### config.mk
export PLATFORM = asap7
export DESIGN_NAME = xor_unit_arbiter_flat
export DESIGN_NICKNAME = d
export VERILOG_FILES = /design/src/rtl/xor_arb_pkg.sv /design/src/rtl/xor_unit_arbiter_if.sv /design/src/rtl/xor32.sv /design/src/rtl/xor_unit_arbiter_rr_arbiter.sv /design/src/rtl/xor_unit_arbiter.sv /design/src/flat_wrapper.sv
export SDC_FILE = /design/constraint.sdc
export NUM_CORES = 1
export LEC_CHECK = 0
export ABC_CLOCK_PERIOD_IN_PS = 510
export BUFFER_PORTS_ARGS = -buffer_cell BUFx2_ASAP7_75t_R
export CAP_MARGIN = 20
export CORE_ASPECT_RATIO = 1.5
export CORE_MARGIN = 1
export CORE_UTILIZATION = 33
export CORNER = BC
export CTS_CLUSTER_SIZE = 8
export DETAILED_ROUTE_END_ITERATION = 10
export GPL_TIMING_DRIVEN = 0
export PLACE_DENSITY_LB_ADDON = 0.15
export RECOVER_POWER = 25
export SYNTH_ARGS = -nofsm -noshare
export SYNTH_HDL_FRONTEND = slang
export SYNTH_HIERARCHICAL = 1
export SYNTH_MINIMUM_KEEP_SIZE = 0
export SYNTH_SLANG_ARGS = --single-unit
### constraint.sdc
# times in ps, capacitances in fF
create_clock -name clk -period 510 [get_ports clk]
set_input_delay 51 -clock clk [delete_from_list [all_inputs] [get_ports clk]]
set_output_delay 51 -clock clk [all_outputs]
set_load 0.5 [all_outputs]
### src/rtl/xor_arb_pkg.sv
// Shared types and constants for the xor_unit_arbiter slice.
// Optional feature macro: XOR_ARB_PARITY_EN (adds the registered rsp_parity output).
package xor_arb_pkg;

  typedef enum logic {
    IDLE = 1'b0,
    HOLD = 1'b1
  } xor_arb_state_t;

  localparam int XOR_ARB_MAX_NREQ  = 8;
  localparam int XOR_DEFAULT_WIDTH = 32;

endpackage

### src/rtl/xor_unit_arbiter_if.sv
// Request/response bundle between NREQ requesters and the shared XOR unit.
// Optional feature macro: XOR_ARB_PARITY_EN (adds rsp_parity).
interface xor_unit_arbiter_if #(
  parameter int WIDTH = 32,
  parameter int NREQ  = 4
);
  localparam int IDW = $clog2(NREQ);

  logic [NREQ-1:0]       req_valid;
  logic [NREQ-1:0]       req_ready;
  logic [NREQ*WIDTH-1:0] req_a;
  logic [NREQ*WIDTH-1:0] req_b;
  logic                  rsp_valid;
  logic                  rsp_ready;
  logic [IDW-1:0]        rsp_id;
  logic [WIDTH-1:0]      rsp_data;
`ifdef XOR_ARB_PARITY_EN
  logic                  rsp_parity;

  modport master (
    output req_valid, req_a, req_b, rsp_ready,
    input  req_ready, rsp_valid, rsp_id, rsp_data, rsp_parity
  );
  modport slave (
    input  req_valid, req_a, req_b, rsp_ready,
    output req_ready, rsp_valid, rsp_id, rsp_data, rsp_parity
  );
`else
  modport master (
    output req_valid, req_a, req_b, rsp_ready,
    input  req_ready, rsp_valid, rsp_id, rsp_data
  );
  modport slave (
    input  req_valid, req_a, req_b, rsp_ready,
    output req_ready, rsp_valid, rsp_id, rsp_data
  );
`endif
endinterface

### src/rtl/xor32.sv
// 32-bit bitwise XOR datapath shared by the arbiter.
module xor32 (
  input  logic [31:0] a_i,
  input  logic [31:0] b_i,
  output logic [31:0] y_o
);
  assign y_o = a_i ^ b_i;
endmodule

### src/rtl/xor_unit_arbiter_rr_arbiter.sv
// Round-robin picker: first asserted request at or after ptr_i, wrapping modulo NREQ.
module rr_arbiter #(
  parameter int NREQ = 4,
  localparam int IDW = $clog2(NREQ)
) (
  input  logic [NREQ-1:0] req_i,
  input  logic [IDW-1:0]  ptr_i,
  output logic [NREQ-1:0] grant_o,
  output logic [IDW-1:0]  grant_idx_o,
  output logic            any_o
);
  logic [IDW:0]   sum;
  logic [IDW-1:0] idx;

  // Scan from the farthest offset down so the closest requester to ptr_i wins last.
  always_comb begin
    grant_o     = '0;
    grant_idx_o = '0;
    any_o       = 1'b0;
    sum         = '0;
    idx         = '0;
    for (int k = NREQ - 1; k >= 0; k--) begin
      sum = {1'b0, ptr_i} + (IDW+1)'(k);
      if (sum >= (IDW+1)'(NREQ)) sum = sum - (IDW+1)'(NREQ);
      idx = sum[IDW-1:0];
      if (req_i[idx]) begin
        grant_idx_o = idx;
        any_o       = 1'b1;
      end
    end
    if (any_o) grant_o = NREQ'(1) << grant_idx_o;
  end
endmodule

### src/rtl/xor_unit_arbiter.sv
// Shares one XOR datapath among NREQ requesters with round-robin grant and a registered response.
// Optional feature macro: XOR_ARB_PARITY_EN (registered rsp_parity = ^rsp_data).
module xor_unit_arbiter
  import xor_arb_pkg::*;
#(
  parameter int WIDTH = XOR_DEFAULT_WIDTH,
  parameter int NREQ  = 4
) (
  input  logic             clk,
  input  logic             rst_n,
  xor_unit_arbiter_if.slave bus
);
  localparam int IDW = $clog2(NREQ);

  xor_arb_state_t   state_q, state_d;
  logic [IDW-1:0]   rr_ptr_q, rr_ptr_d;
  logic [NREQ-1:0]  grant;
  logic [IDW-1:0]   grant_idx;
  logic             any_req;
  logic             can_accept;
  logic             accept;
  logic [WIDTH-1:0] op_a, op_b, xor_res;
  logic [WIDTH-1:0] data_q;
  logic [IDW-1:0]   id_q;
`ifdef XOR_ARB_PARITY_EN
  logic             parity_q;
`endif

  function automatic logic [IDW-1:0] next_ptr(input logic [IDW-1:0] idx);
    if (int'(idx) == NREQ - 1) return '0;
    return idx + 1'b1;
  endfunction

  rr_arbiter #(.NREQ(NREQ)) u_rr (
    .req_i       (bus.req_valid),
    .ptr_i       (rr_ptr_q),
    .grant_o     (grant),
    .grant_idx_o (grant_idx),
    .any_o       (any_req)
  );

  assign op_a = bus.req_a[int'(grant_idx)*WIDTH +: WIDTH];
  assign op_b = bus.req_b[int'(grant_idx)*WIDTH +: WIDTH];

  generate
    if (WIDTH == 32) begin : g_xor32
      xor32 u_xor32 (.a_i(op_a), .b_i(op_b), .y_o(xor_res));
    end else begin : g_xor_generic
      assign xor_res = op_a ^ op_b;
    end
  endgenerate

  // A slot opens either because the result register is empty or because it drains this cycle.
  assign can_accept    = (state_q == IDLE) || bus.rsp_ready;
  assign accept        = can_accept && any_req;
  assign bus.req_ready = can_accept ? grant : '0;

  always_comb begin
    state_d  = state_q;
    rr_ptr_d = rr_ptr_q;
    case (state_q)
      IDLE:    if (any_req) state_d = HOLD;
      HOLD:    if (bus.rsp_ready) state_d = any_req ? HOLD : IDLE;
      default: state_d = IDLE;
    endcase
    if (accept) rr_ptr_d = next_ptr(grant_idx);
  end

  always_ff @(posedge clk or negedge rst_n) begin
    if (!rst_n) begin
      state_q  <= IDLE;
      rr_ptr_q <= '0;
      data_q   <= '0;
      id_q     <= '0;
`ifdef XOR_ARB_PARITY_EN
      parity_q <= 1'b0;
`endif
    end else begin
      state_q  <= state_d;
      rr_ptr_q <= rr_ptr_d;
      if (accept) begin
        data_q   <= xor_res;
        id_q     <= grant_idx;
`ifdef XOR_ARB_PARITY_EN
        parity_q <= ^xor_res;
`endif
      end
    end
  end

  assign bus.rsp_valid  = (state_q == HOLD);
  assign bus.rsp_data   = data_q;
  assign bus.rsp_id     = id_q;
`ifdef XOR_ARB_PARITY_EN
  assign bus.rsp_parity = parity_q;
`endif
endmodule
### src/flat_wrapper.sv
// flat-port wrapper written by rule: the top's interface ports become plain ports
module xor_unit_arbiter_flat import xor_arb_pkg::*;
#(
  parameter int WIDTH = XOR_DEFAULT_WIDTH,
  parameter int NREQ  = 4
)
  (clk, rst_n, bus_req_valid, bus_req_a, bus_req_b, bus_rsp_ready, bus_req_ready, bus_rsp_valid, bus_rsp_id, bus_rsp_data);
  xor_unit_arbiter_if #(.WIDTH(WIDTH), .NREQ(NREQ)) bus_i ();
  input  logic clk;
  input  logic rst_n;
  input wire logic [$bits(bus_i.req_valid)-1:0] bus_req_valid;
  input wire logic [$bits(bus_i.req_a)-1:0] bus_req_a;
  input wire logic [$bits(bus_i.req_b)-1:0] bus_req_b;
  input wire logic [$bits(bus_i.rsp_ready)-1:0] bus_rsp_ready;
  output wire logic [$bits(bus_i.req_ready)-1:0] bus_req_ready;
  output wire logic [$bits(bus_i.rsp_valid)-1:0] bus_rsp_valid;
  output wire logic [$bits(bus_i.rsp_id)-1:0] bus_rsp_id;
  output wire logic [$bits(bus_i.rsp_data)-1:0] bus_rsp_data;
  assign bus_i.req_valid = bus_req_valid;
  assign bus_i.req_a = bus_req_a;
  assign bus_i.req_b = bus_req_b;
  assign bus_i.rsp_ready = bus_rsp_ready;
  assign bus_req_ready = bus_i.req_ready;
  assign bus_rsp_valid = bus_i.rsp_valid;
  assign bus_rsp_id = bus_i.rsp_id;
  assign bus_rsp_data = bus_i.rsp_data;
  xor_unit_arbiter #(.WIDTH(WIDTH), .NREQ(NREQ)) u_core (.clk(clk), .rst_n(rst_n), .bus(bus_i));
endmodule
# After elaboration in Yosys (flattened, before gate mapping)
# Index checks and enable logic that the tools add are counted.
[op_classes] n_mux=29 shift=3 eq_ne=1 addsub=8 reduce_logical=2 magnitude_cmp=8 bitwise_logic=2
[ops] operator="128-bit by 8-bit indexed part select with 32-bit output" count=2
[ops] operator="32-bit bitwise XOR" count=1
[ops] operator="2-bit 2-to-1 mux" count=10
[ops] operator="2-bit by 3-bit < comparator with 1-bit output (second input constant)" count=4
[ops] operator="1-bit 2-to-1 mux" count=12
[ops] operator="3-bit >= comparator (second input constant)" count=3
[ops] operator="1-bit binary-select mux with 2-bit select" count=4
[ops] operator="4-bit 2-to-1 mux" count=2
[ops] operator="2-bit by 1-bit subtractor with 2-bit output (second input constant)" count=4
[ops] operator="2-bit by 2-bit adder with 3-bit output (second input constant)" count=2
[ops] operator="1-bit by 2-bit left shift with 4-bit output (first input constant)" count=1
[ops] operator="2-bit by 1-bit adder with 3-bit output (second input constant)" count=1
[ops] operator="2-bit by 3-bit >= comparator with 1-bit output (second input constant)" count=1
[ops] operator="2-bit by 1-bit adder with 2-bit output (second input constant)" count=1
[ops] operator="2-bit by 1-bit equality test with 1-bit output (second input constant)" count=1
[ops] operator="1-bit case mux with 2 select lines" count=1
[ops] operator="1-bit logical AND" count=1
[ops] operator="1-bit logical OR" count=1
[ops] operator="1-bit inverter" count=1
[totals] output_inout_bits=39 elab_cells=57 regBits=37

# Logic depth before layout (Yosys ltp)
# Gate-level depths: netlist (run 1).
[depth] word_depth=13 mapped_depth=14

# Cells and area by module
# Netlist (run 1), hierarchy kept.
[modules_own_cells] module="xor_unit_arbiter" instances=1 area_per_inst_um2=69.940 seq_area_each_um2=14.026 cells_per_inst=653
[modules_own_cells] module="xor32" instances=1 area_per_inst_um2=5.599 seq_area_each_um2=0.000 cells_per_inst=32
[modules_own_cells] module="rr_arbiter" instances=1 area_per_inst_um2=3.732 seq_area_each_um2=0.000 cells_per_inst=33

# Worst setup path before layout (run 1)
# No wires, ideal clock.
[synth_path] kind="register to register" from="reg u_core.rr_ptr_q[1]" to="reg u_core.data_q[23] (netlist: u_core/bus.rsp_data[23])" synth_period_minus_slack_ps=262.0 arrival_time_ps=247.4 t_required_ps=495.4 stages_incl_launch_ff=15 path_buffers=4 setup_time_ps=14.6 path_slack_ps=248.0 cell_sequence="DFFASRHQNx1 > INVx1 > BUFx12f > AO21x1 > AO21x1 > AOI22x1 > BUFx6f > BUFx12f > BUFx12f > NAND2x1 > OA211x2 > NOR2x2 > XOR2x1 > OR2x2 > OA21x2"
[synth_between] elab_chain_len=11 elab_cells_between_ends=35
[synth_lines] item="from (decl)" line="xor_unit_arbiter.sv:16" rtl="logic [IDW-1:0] rr_ptr_q, rr_ptr_d;"
[synth_lines] item="from (signal assigned)" line="xor_unit_arbiter.sv:80" rtl="rr_ptr_q <= rr_ptr_d;"
[synth_lines] item="2-bit by 2-bit adder with 3-bit output" line="xor_unit_arbiter_rr_arbiter.sv:23" rtl="sum = {1'b0, ptr_i} + (IDW+1)'(k);"
[synth_lines] item="3-bit >= comparator or 2-bit by 1-bit subtractor with 2-bit output (tied branches)" line="xor_unit_arbiter_rr_arbiter.sv:24" rtl="if (sum >= (IDW+1)'(NREQ)) sum = sum - (IDW+1)'(NREQ);"
[synth_lines] item="2-bit 2-to-1 mux" line="xor_unit_arbiter_rr_arbiter.sv:24"
[synth_lines] item="1-bit binary-select mux with 2-bit select" line="xor_unit_arbiter_rr_arbiter.sv:26" rtl="if (req_i[idx]) begin"
[synth_lines] item="1-bit 2-to-1 mux (implied by the code)" line="xor_unit_arbiter_rr_arbiter.sv:26"
[synth_lines] item="2-bit 2-to-1 mux (3 in a row)" line="xor_unit_arbiter_rr_arbiter.sv:26"
[synth_lines] item="2-bit 2-to-1 mux *" line="xor_unit_arbiter_rr_arbiter.sv:26"
[synth_lines] item="net u_core.grant_idx[1]" line="xor_unit_arbiter.sv:18" rtl="logic [IDW-1:0] grant_idx;"
[synth_lines] item="128-bit by 8-bit indexed part select with 32-bit output *" line="xor_unit_arbiter.sv:43" rtl="assign op_b = bus.req_b[int'(grant_idx)*WIDTH +: WIDTH];"
[synth_lines] item="net u_core.op_b[23]" line="xor_unit_arbiter.sv:22" rtl="logic [WIDTH-1:0] op_a, op_b, xor_res;"
[synth_lines] item="32-bit bitwise XOR *" line="xor32.sv:7" rtl="assign y_o = a_i ^ b_i;"
[synth_lines] item="net u_core.xor_res[23]" line="xor_unit_arbiter.sv:22"
[synth_lines] item="to (signal assigned)" line="xor_unit_arbiter.sv:82" rtl="data_q <= xor_res;"
[synth_lines] item="to (decl)" line="xor_unit_arbiter.sv:23" rtl="logic [WIDTH-1:0] data_q;"
# Mark *: on every way through the listed nets, which the timed path passes. The rest lies on a longest branch. The select of a mux whose other input is x is not followed.
# A chain may end at the register's enable or synchronous reset.

# Worst setup path after layout (run 1)
# Ends and elaborated chain as after synthesis.

==> results of run 1 <==
## critical path, cell delays in order, from the launching register on
cell	delay, ps
DFFASRHQNx1	40
INVx1	15
BUFx12f	19
INVx8	6
NAND2x2	9
AO21x1	13
AND3x1	23
INVx1	28
BUFx2	32
OA211x2	37
NOR2x2	9
XOR2x1	15
OR2x2	15
OA21x2	16
## power by group through the flow
stage / clock network [W] / logic, W / registers (W)
after CTS: 0.0000952 / 0.00110 / 0.000200
after floorplan: 0 / 0.000896 / 0.000202
after global placement: 0 / 0.00110 / 0.000203
final: 0.0000934 / 0.00109 / 0.000200
after global routing: 0.0000991 / 0.00114 / 0.000202
after detailed placement: 0 / 0.00110 / 0.000203
## area by class of cell
cell class,instances,area share
Buffer,52,0.0615
Clock buffer,8,0.0101
Inverter,171,0.0705
Multi-Input combinational cell,457,0.473
Sequential cell,37,0.130
Tap cell,140,0.0379
Tie cell,37,0.0150
Timing Repair Buffer,299,0.202
## logic make-up after synthesis
| kind of cell | synth area share |
|---|---|
| buf+inv | 0.180 |
| other cells | 0.000552 |
| compound gates | 0.261 |
| flops | 0.177 |
| simple gates | 0.309 |
| xor+xnor | 0.0727 |
## synth_stat cells, drive strengths merged
cell type,count
AO21,42
XNOR2,1
OA211,130
BUF,52
AOI22,1
XOR2,32
AO22,1
NOR2,65
OA22,1
OA21,8
TIEHI,1
AND2,35
AOI21,2
OR4,1
OR2,1
OAI21,2
OR3,1
OAI22,1
NAND2,132
INV,171
DFFASRHQN,37
AND3,1
## layer usage
| layer | global-route usage | vias to the layer above | routed length (um) |
|---|---|---|---|
| M7 | 0 | - | 0 |
| M6 | 0 | 0 | 0 |
| M5 | 0.0529 | 0 | 237 |
| M4 | 0.0438 | 195 | 262 |
| M3 | 0.208 | 475 | 1210 |
| M2 | 0.196 | 3644 | 881 |
| M1 | - | 2858 | - |
## flip-flops by register name (all words and copies together) (netlist names)
name	flops
u_core/bus.rsp_data	32
u_core/bus.rsp_id	2
u_core/bus.rsp_valid	1
u_core/rr_ptr_q	2
## metrics by stage
step,total power (W),util,std cells,cell area (um^2)
floorplan,0.00110,-,754,80.8
global placement,0.00130,0.449,1193,107
detailed placement,0.00130,0.449,1193,107
CTS,0.00140,0.453,1201,108
global route,0.00144,0.453,1201,108
finish,0.00138,0.453,1201,108
## worst min-delay path by stage
stage,slack [ps],cells past startpoint,endpoint,start
after floorplan,34,0,u_core/bus.rsp_data[0],rst_n
after global placement,40,1,u_core/rr_ptr_q[0],u_core/rr_ptr_q[0]
after detailed placement,39,1,u_core/rr_ptr_q[0],u_core/rr_ptr_q[0]
after CTS,27,1,u_core/bus.rsp_data[17],rst_n
after global routing,25,1,u_core/bus.rsp_data[17],rst_n
final,25,1,u_core/bus.rsp_data[17],rst_n
==> run metrics, run 1 <==
hold slack 25.5 ps; CP Max Fanout 10; max-capacitance violation count 0; pin count of the biggest net entering global routing 38; Post-CTS Setup Inserts 0; Worst Max-Slew Pin Slew 144 ps; Sw Pwr 0.000558 W; post_cts resized 0; port bufs 299; die width 14.7 um; post-synthesis cell count 718; core area 238 um^2; clock share of power 0.068; initial core utilization 0.333; Die ar. 307 um^2; post-synth top area share 0.191; I/O pins 302; ANT cells 0; overall routed net length 2590 um; synthesized area 79.3 um^2; fin crit share 0.580; Vias 7172; Fillers 1403; final setup fails 0; Setup WS pre-CTS 218 ps; R2R cell count 13; critical path class reg2reg; CTS sink count 37; post-layout min period 296 ps; Die Y 21.0 um; share of post-route cells with drive strength above 1 0.568; hold buffer count at CTS 0; sequential power share 0.145; Layout area overhead 36.0%; Reg area 14.0 um^2; Longest Clk Path Bufs 2; FF+latch count, synth 37; CTS H-tree lvls 2; distinct cell type count after synthesis 30; final setup TNS 0 ps; Tot GR Track Use 0.102; Final ANT Viol Nets 0; final hold violation count 0; Avg Vias per Cell 5.97; site row count 70; Yosys warnings 35; RSZ-0062 raised after global routing false; Hold WC Path Type in2async; crit path DAT 326 ps; first-pass GRT wire length 3810 um; Seq/Total Area, Yosys 0.177; Critical Path Source u_core/rr_ptr_q[1]; largest cells by area after synthesis OA211x2 (19%), DFFASRHQNx1 (18%), NAND2x1 (14%); area of the multi-input gates 51.0 um^2; Pint 0.000824 W; Startpoint Class flop; relative slew slack 0.551; worst reg-to-reg setup slack 214 ps; Crit path required time 540 ps; RR Endpoint u_core/bus.rsp_data[23]; Clk Latency, worst-skew pair 44 ps; hpwl dp 2130 um; gpl congestion 0.558; Clock Tree Root BUFx4; fmax 3380 MHz; Max Slew Vio Count 0; commonest non-fill, non-tap cell in the layout BUFx2; total grt overflow 0; CTS tree done; post-synth top area cell OA211x2; DRC 0; vias in the first global route 7175; fin worst setup slack 214 ps; status completed; crit path capture type flop; iteration count of the initial detailed-routing pass 4; CP endpoint u_core/bus.rsp_data[23]; first-iteration detailed-routing DRC count 124; Power Dens Cells 12800 nW/um^2; commonest cells after routing, fill and taps aside BUFx2 (328), INVx1 (169), NAND2x1 (131); Comb pwr share 0.788; Worst R2R Start u_core/rr_ptr_q[1]; Clock Skews 3.31 ps; nets 1323; clk slew on worst S/H paths 18 ps; Leak 65.3 nW; worst ir drop on vdd 0.00258 V; TritonCTS Buffers 5; wire length per cell 2.16 um; synthesized area per cell 0.110 um^2; Switching Share 0.404
(Power assumes the default switching activity.)
==> run 2, diff against run 1 <==
--- a/config.mk
+++ b/config.mk
@@ -5,7 +5,7 @@
 export SDC_FILE = /design/constraint.sdc
 export NUM_CORES = 1
 export LEC_CHECK = 0
-export ABC_CLOCK_PERIOD_IN_PS = 510
+export ABC_CLOCK_PERIOD_IN_PS = 250
 export BUFFER_PORTS_ARGS = -buffer_cell BUFx2_ASAP7_75t_R
 export CAP_MARGIN = 20
 export CORE_ASPECT_RATIO = 1.5
==> constraint.sdc (replaced) <==
# times in ps, capacitances in fF
create_clock -name clk -period 250 [get_ports clk]
set_input_delay 25 -clock clk [delete_from_list [all_inputs] [get_ports clk]]
set_output_delay 25 -clock clk [all_outputs]
set_load 0.5 [all_outputs]
==> run 2 against run 1 <==
Effect of this change: the run now ends with setup timing unresolved; maximum frequency up 12%; largest power group unchanged; highest routed layer unchanged; hold slack worse by 23 ps; worst setup slack worse by 230 ps; global-route usage up 0.11 points; largest cell class unchanged.
==> run metrics, run 2 (synthesis results as in run 1) <==
crit path DAT 295 ps (-31 ps); max-capacitance violation count 0 (unchanged); site row count 70 (unchanged); commonest non-fill, non-tap cell in the layout BUFx2; clk slew on worst S/H paths 20 ps (+2 ps); I/O pins 302 (unchanged); Clk Latency, worst-skew pair 43 ps (about the same); CP max stage delay 48 ps (+8 ps); port bufs 299 (unchanged); first-pass GRT wire length 3860 um (+1.4%); Clock Tree Root BUFx4; RSZ-0062 raised after global routing true; Die Y 21.0 um (unchanged); CP cell instances INVx2 -> BUFx3 -> AO21x1 -> AOI22x1 -> BUFx6f -> BUFx6f -> BUFx12f -> NAND2x1 -> OA211x2 -> NOR2x2 -> XOR2x1 -> AND2x2 -> AO21x1; CP endpoint u_core/bus.rsp_data[5]; critical path class reg2reg; Hold WC Path Type in2reg; vias in the first global route 7320 (+2.0%); Crit path required time 280 ps (-261 ps); fin worst setup slack -14.9 ps (-229 ps); Tot GR Track Use 0.103 (+0.00106); pin count of the biggest net entering global routing 38 (unchanged); first-iteration detailed-routing DRC count 95 (-23%); Clock Skews 3.53 ps (+0.222 ps); commonest cells after routing, fill and taps aside BUFx2 (308), INVx1 (165), OA211x2 (130); crit path capture type flop; R2R cell count 13 (unchanged); DRC 0 (unchanged); Avg Vias per Cell 6.08 (+1.8%); failing checks setup timing; post-layout min period 265 ps (-30.7 ps); crit-path leading delay family buffers and inverters; overall routed net length 2710 um (+4.4%); CP max-delay cell DFFASRHQNx1; Post-Layout Cell Count 1215 (+1.2%); Startpoint Class flop; CP Max Fanout 8 (-2); Vias 7387 (+3.0%); worst reg-to-reg setup slack -15 ps (-229 ps); cell area after layout 111 um^2 (+2.7%); initial core utilization 0.333 (unchanged); relative slew slack 0.534 (-0.0167); Placed Instances 1193 (unchanged); CTS tree done; CTS H-tree lvls 2 (unchanged); placed cell areas 107 um^2 (about the same); wire length per cell 2.23 um (+3.2%); CP bufs+invs 5 (unchanged); nets 1337 (+1.1%); ANT cells 0 (unchanged); final setup TNS -389 ps (-389 ps); CTS sink count 37 (unchanged); Longest Clk Path Bufs 2 (unchanged); worst ir drop on vdd 0.00408 V (+59%); gpl congestion 0.565 (+1.2%); max FFs per register 32 (unchanged); hpwl dp 2170 um (+1.9%); Worst R2R Start u_core/rr_ptr_q[0]; share of post-route cells with drive strength above 1 0.581 (+0.0131); RR Endpoint u_core/bus.rsp_data[5]; status finished, violations left; final hold violation count 0 (unchanged); Layout area overhead 39.6%; total grt overflow 0 (unchanged); TritonCTS Buffers 5 (unchanged); Leak 68.1 nW (+4.2%); final setup fails 32 (+32); fin crit share 1.06 (+0.480); Die ar. 307 um^2 (unchanged); Final ANT Viol Nets 0 (unchanged); core area 238 um^2 (unchanged); die width 14.7 um (unchanged); fmax 3780 MHz (+12%); Worst Max-Slew Pin Slew 149 ps (+5.35 ps); Critical Path Source u_core/rr_ptr_q[0]; Crit. path cell count 13 (unchanged); Max Slew Vio Count 0 (unchanged); Pwr Total 0.00292 W (+110%); Power Dens Cells 26300 nW/um^2 (+110%); iteration count of the initial detailed-routing pass 4 (unchanged)
run 2: timing repair:
item | CTS | global route
setup buffers | 2 | 5
hold buffers | 0 | 1
gates resized for setup | 26 | 38
setup endpoints to repair | 32 | 32
gates cloned | 1 | 6
hold endpoints to repair | 0 | 1
pin swaps | 0 | 4
run 2: tightest hold or removal path: stages:
cell and delay [ps]:
BUFx2 15, INVx1 6, AO21x1 13
run 2: stage by stage:
stage | util | setup slack (ps) | hold WS (ps)
finish | 0.465 | -14.9 | 2.38
global route | 0.465 | -22.2 | 2.72
floorplan | - | -9.36 | 8.10
detailed placement | 0.449 | -41.6 | 41.7
global placement | 0.449 | -41.0 | 41.8
CTS | 0.456 | -21.6 | 1.62
run 2: worst min-delay path by stage:
| stage | slack, ps | end | depth (start not counted) | startpoint |
|---|---|---|---|---|
| 3_3_place_gp | 42 | u_core/rr_ptr_q[0] | 1 | u_core/rr_ptr_q[0] |
| 6_report | 2 | u_core/bus.rsp_valid | 3 | bus_rsp_ready |
| 5_1_grt | 3 | u_core/bus.rsp_valid | 3 | bus_rsp_ready |
| 2_1_floorplan | 8 | u_core/bus.rsp_data[0] | 0 | rst_n |
| 3_5_place_dp | 42 | u_core/rr_ptr_q[0] | 1 | u_core/rr_ptr_q[0] |
| 4_1_cts | 2 | u_core/bus.rsp_valid | 3 | bus_rsp_ready |
run 2: per-layer routing:
metal | vias to the layer above | global-route usage | routed length (um) | share of wire
M6 | 0 | 0 | 0 | 0
M7 | - | 0 | 0 | 0
M2 | 3809 | 0.190 | 878 | 0.32
M5 | 0 | 0.0644 | 291 | 0.11
M1 | 2879 | - | - | -
M3 | 484 | 0.218 | 1310 | 0.49
M4 | 215 | 0.0304 | 221 | 0.082
run 2: area by class of cell:
class | count | area (um^2)
buffer | 51 | 7.19
fill | 1474 | 127
sequential | 37 | 14.0
multi-input combinational | 457 | 51.3
clock inverter | 1 | 0.0729
tap | 140 | 4.08
clock buffer | 7 | 0.758
tie | 37 | 1.62
timing repair buffer | 314 | 24.0
inverter | 171 | 7.70
run 2: where the power goes:
group	total, W	switching, W	internal, W
clock network	0.000152	0.0000794	0.0000731
registers	0.000411	0.0000338	0.000377
logic	0.00235	0.00107	0.00128
==> run 3, diff against run 2 <==
--- a/config.mk
+++ b/config.mk
@@ -12,6 +12,7 @@
 export CORE_MARGIN = 1
 export CORE_UTILIZATION = 33
 export CORNER = BC
+export CTS_BUF_LIST = BUFx8_ASAP7_75t_R BUFx16f_ASAP7_75t_R
 export CTS_CLUSTER_SIZE = 8
 export DETAILED_ROUTE_END_ITERATION = 10
 export GPL_TIMING_DRIVEN = 0
==> run 3 against run 2 <==
Effect of this change: the flow still finishes with violations (setup timing); wire length decreased by 0.41%; total power is 0.98% higher; combinational power hardly changed; first-iteration DRC count decreased by 16%; via count is 0.61% lower.
==> run metrics, run 3 (synthesis results as in run 1) <==
port bufs 299 (unchanged); worst ir drop on vdd 0.00425 V (+4.0%); max-capacitance violation count 0 (unchanged); CP Max Fanout 10 (+2); Power Dens Cells 26600 nW/um^2 (+1.1%); Reg area 14.0 um^2 (unchanged); overall routed net length 2690 um (-0.41%); ANT cells 0 (unchanged); site row count 70 (unchanged); hold slack 2.70 ps (+0.323 ps); Vias 7342 (-0.61%); Max Slew Vio Count 0 (unchanged); Final ANT Viol Nets 0 (unchanged); Layout area overhead 39.5% (about the same); Clock Skews 2.25 ps (-1.28 ps); Tot GR Track Use 0.105 (+0.00191); first-pass GRT wire length 3910 um (+1.4%); Clock Tree Root BUFx8; core area 238 um^2 (unchanged); placed cell areas 107 um^2 (unchanged); area of the multi-input gates 51.2 um^2 (-0.11%); hpwl dp 2170 um (unchanged); RSZ-0062 raised after global routing true; commonest non-fill, non-tap cell in the layout BUFx2; CTS H-tree lvls 2 (unchanged); max FFs per register 32 (unchanged); Crit path required time 282 ps (+3 ps); failing checks setup timing; wire length per cell 2.22 um (-0.32%); TritonCTS Buffers 5 (unchanged); iteration count of the initial detailed-routing pass 4 (unchanged); share of post-route cells with drive strength above 1 0.578 (-0.00318); Startpoint Class flop; R2R cell count 12 (-1); nets 1336 (-0.075%); die width 14.7 um (unchanged); busiest layer in global routing M3; Post-Layout Cell Count 1214 (-0.082%); CTS sink count 37 (unchanged); commonest cells after routing, fill and taps aside BUFx2 (304), INVx1 (167), OA211x2 (130); post-layout min period 263 ps (-2.30 ps); first-iteration detailed-routing DRC count 80 (-16%); vias in the first global route 7347 (+0.37%); Fillers 1461 (-0.88%); status finished, violations left; M2 Use GR 0.195 (+0.00489); Worst R2R Start u_core/rr_ptr_q[0]; relative slew slack 0.542 (+0.00823); final setup TNS -319 ps (+69.9 ps); Global Route M4 Usage 0.0304 (unchanged); Leak 68.0 nW (-0.11%); final hold violation count 0 (unchanged); Avg Vias per Cell 6.05 (-0.53%); final setup fails 32 (unchanged); Worst Max-Slew Pin Slew 147 ps (-2.63 ps); Die Y 21.0 um (unchanged); M3 Use GR 0.222 (+0.00423); crit path DAT 295 ps (about the same); Placed Instances 1193 (unchanged); fmax 3810 MHz (+0.88%); Clk Latency, worst-skew pair 37 ps (-6 ps); fin worst setup slack -12.6 ps (+2.30 ps); clk slew on worst S/H paths 14 ps (-7 ps); critical path class reg2reg; I/O pins 302 (unchanged); CTS tree done; pin count of the biggest net entering global routing 38 (unchanged); fin crit share 1.05 (-0.00921); gpl congestion 0.565 (unchanged); crit path capture type flop; initial core utilization 0.333 (unchanged); cell area after layout 111 um^2 (about the same); Critical Path Source u_core/rr_ptr_q[0]; Hold WC Path Type in2async; Die ar. 307 um^2 (unchanged); total grt overflow 0 (unchanged); DRC 0 (unchanged); Setup WS pre-CTS -41.6 ps (unchanged); Longest Clk Path Bufs 2 (unchanged)
run 3: changes by cell type in the layout (fill, tap and decap cells not counted):
cell / previous run / this run
BUFx3: 17 / 18
BUFx2: 308 / 304
NAND2x1: 128 / 129
INVx4: 1 / 0
BUFx4: 5 / 0
BUFx12f: 15 / 12
INVx1: 165 / 167
BUFx8: 1 / 6
NAND2x2: 4 / 3
BUFx6f: 11 / 15
INVx2: 3 / 2
INVx3: 2 / 3
run 3: metal layers:
metal / wire, um / vias to the layer above
M7: 0 / -
M3: 1310 / 452
M1: - / 2876
M5: 291 / 0
M4: 216 / 214
M6: 0 / 0
M2: 875 / 3800
run 3: worst paths after layout:
path | slack, ps | endpoint
setup / recovery | -13 | u_core/bus.rsp_data[9]
hold / removal | 3 | u_core/bus.rsp_valid
setup reg to reg | -13 | u_core/bus.rsp_data[9]
hold reg to reg | 48 | u_core/bus.rsp_data[10]
max in group asynchronous | 209 | u_core/bus.rsp_data[1]
min in group clk | 10 | u_core/bus.rsp_valid
run 3: metrics by stage:
step | utilization | total power, W
finish | 0.465 | 0.00294
CTS | 0.462 | 0.00295
global route | 0.465 | 0.00306
global placement | 0.449 | 0.00266
detailed placement | 0.449 | 0.00266
floorplan | - | 0.00224
run 3: cell type report:
cell class,count,area share
tap,140,0.0369
sequential,37,0.127
inverter,171,0.0693
tie,37,0.0146
timing repair buffer,313,0.213
multi-input combinational,457,0.463
buffer,51,0.0655
clock inverter,2,0.00105
clock buffer,6,0.00949
run 3: critical path, stage by stage (launching register included):
cell,delay (ps)
DFFASRHQNx1,47
INVx2,12
INVx1,11
AO21x1,19
AOI22x1,13
BUFx6f,18
BUFx4f,22
BUFx3,22
OA211x2,26
NOR2x2,10
XOR2x1,17
AND2x2,15
AO21x1,16
run 3: power breakdown:
group	switching [W]	internal [W]	leakage [nW]
sequential	0.0000336	0.000378	4.32
combinational	0.00106	0.00127	62.7
clock	0.0000833	0.000111	0.978
run 3: repair_timing:
action                                  CTS  global route
endpoints found under the setup margin   32            32
pin swaps                                 2             3
gates resized for setup                  45            17
setup buffers                             2             5
gates cloned                              7             0
hold buffers                              0             0
endpoints found under the hold margin     0             0
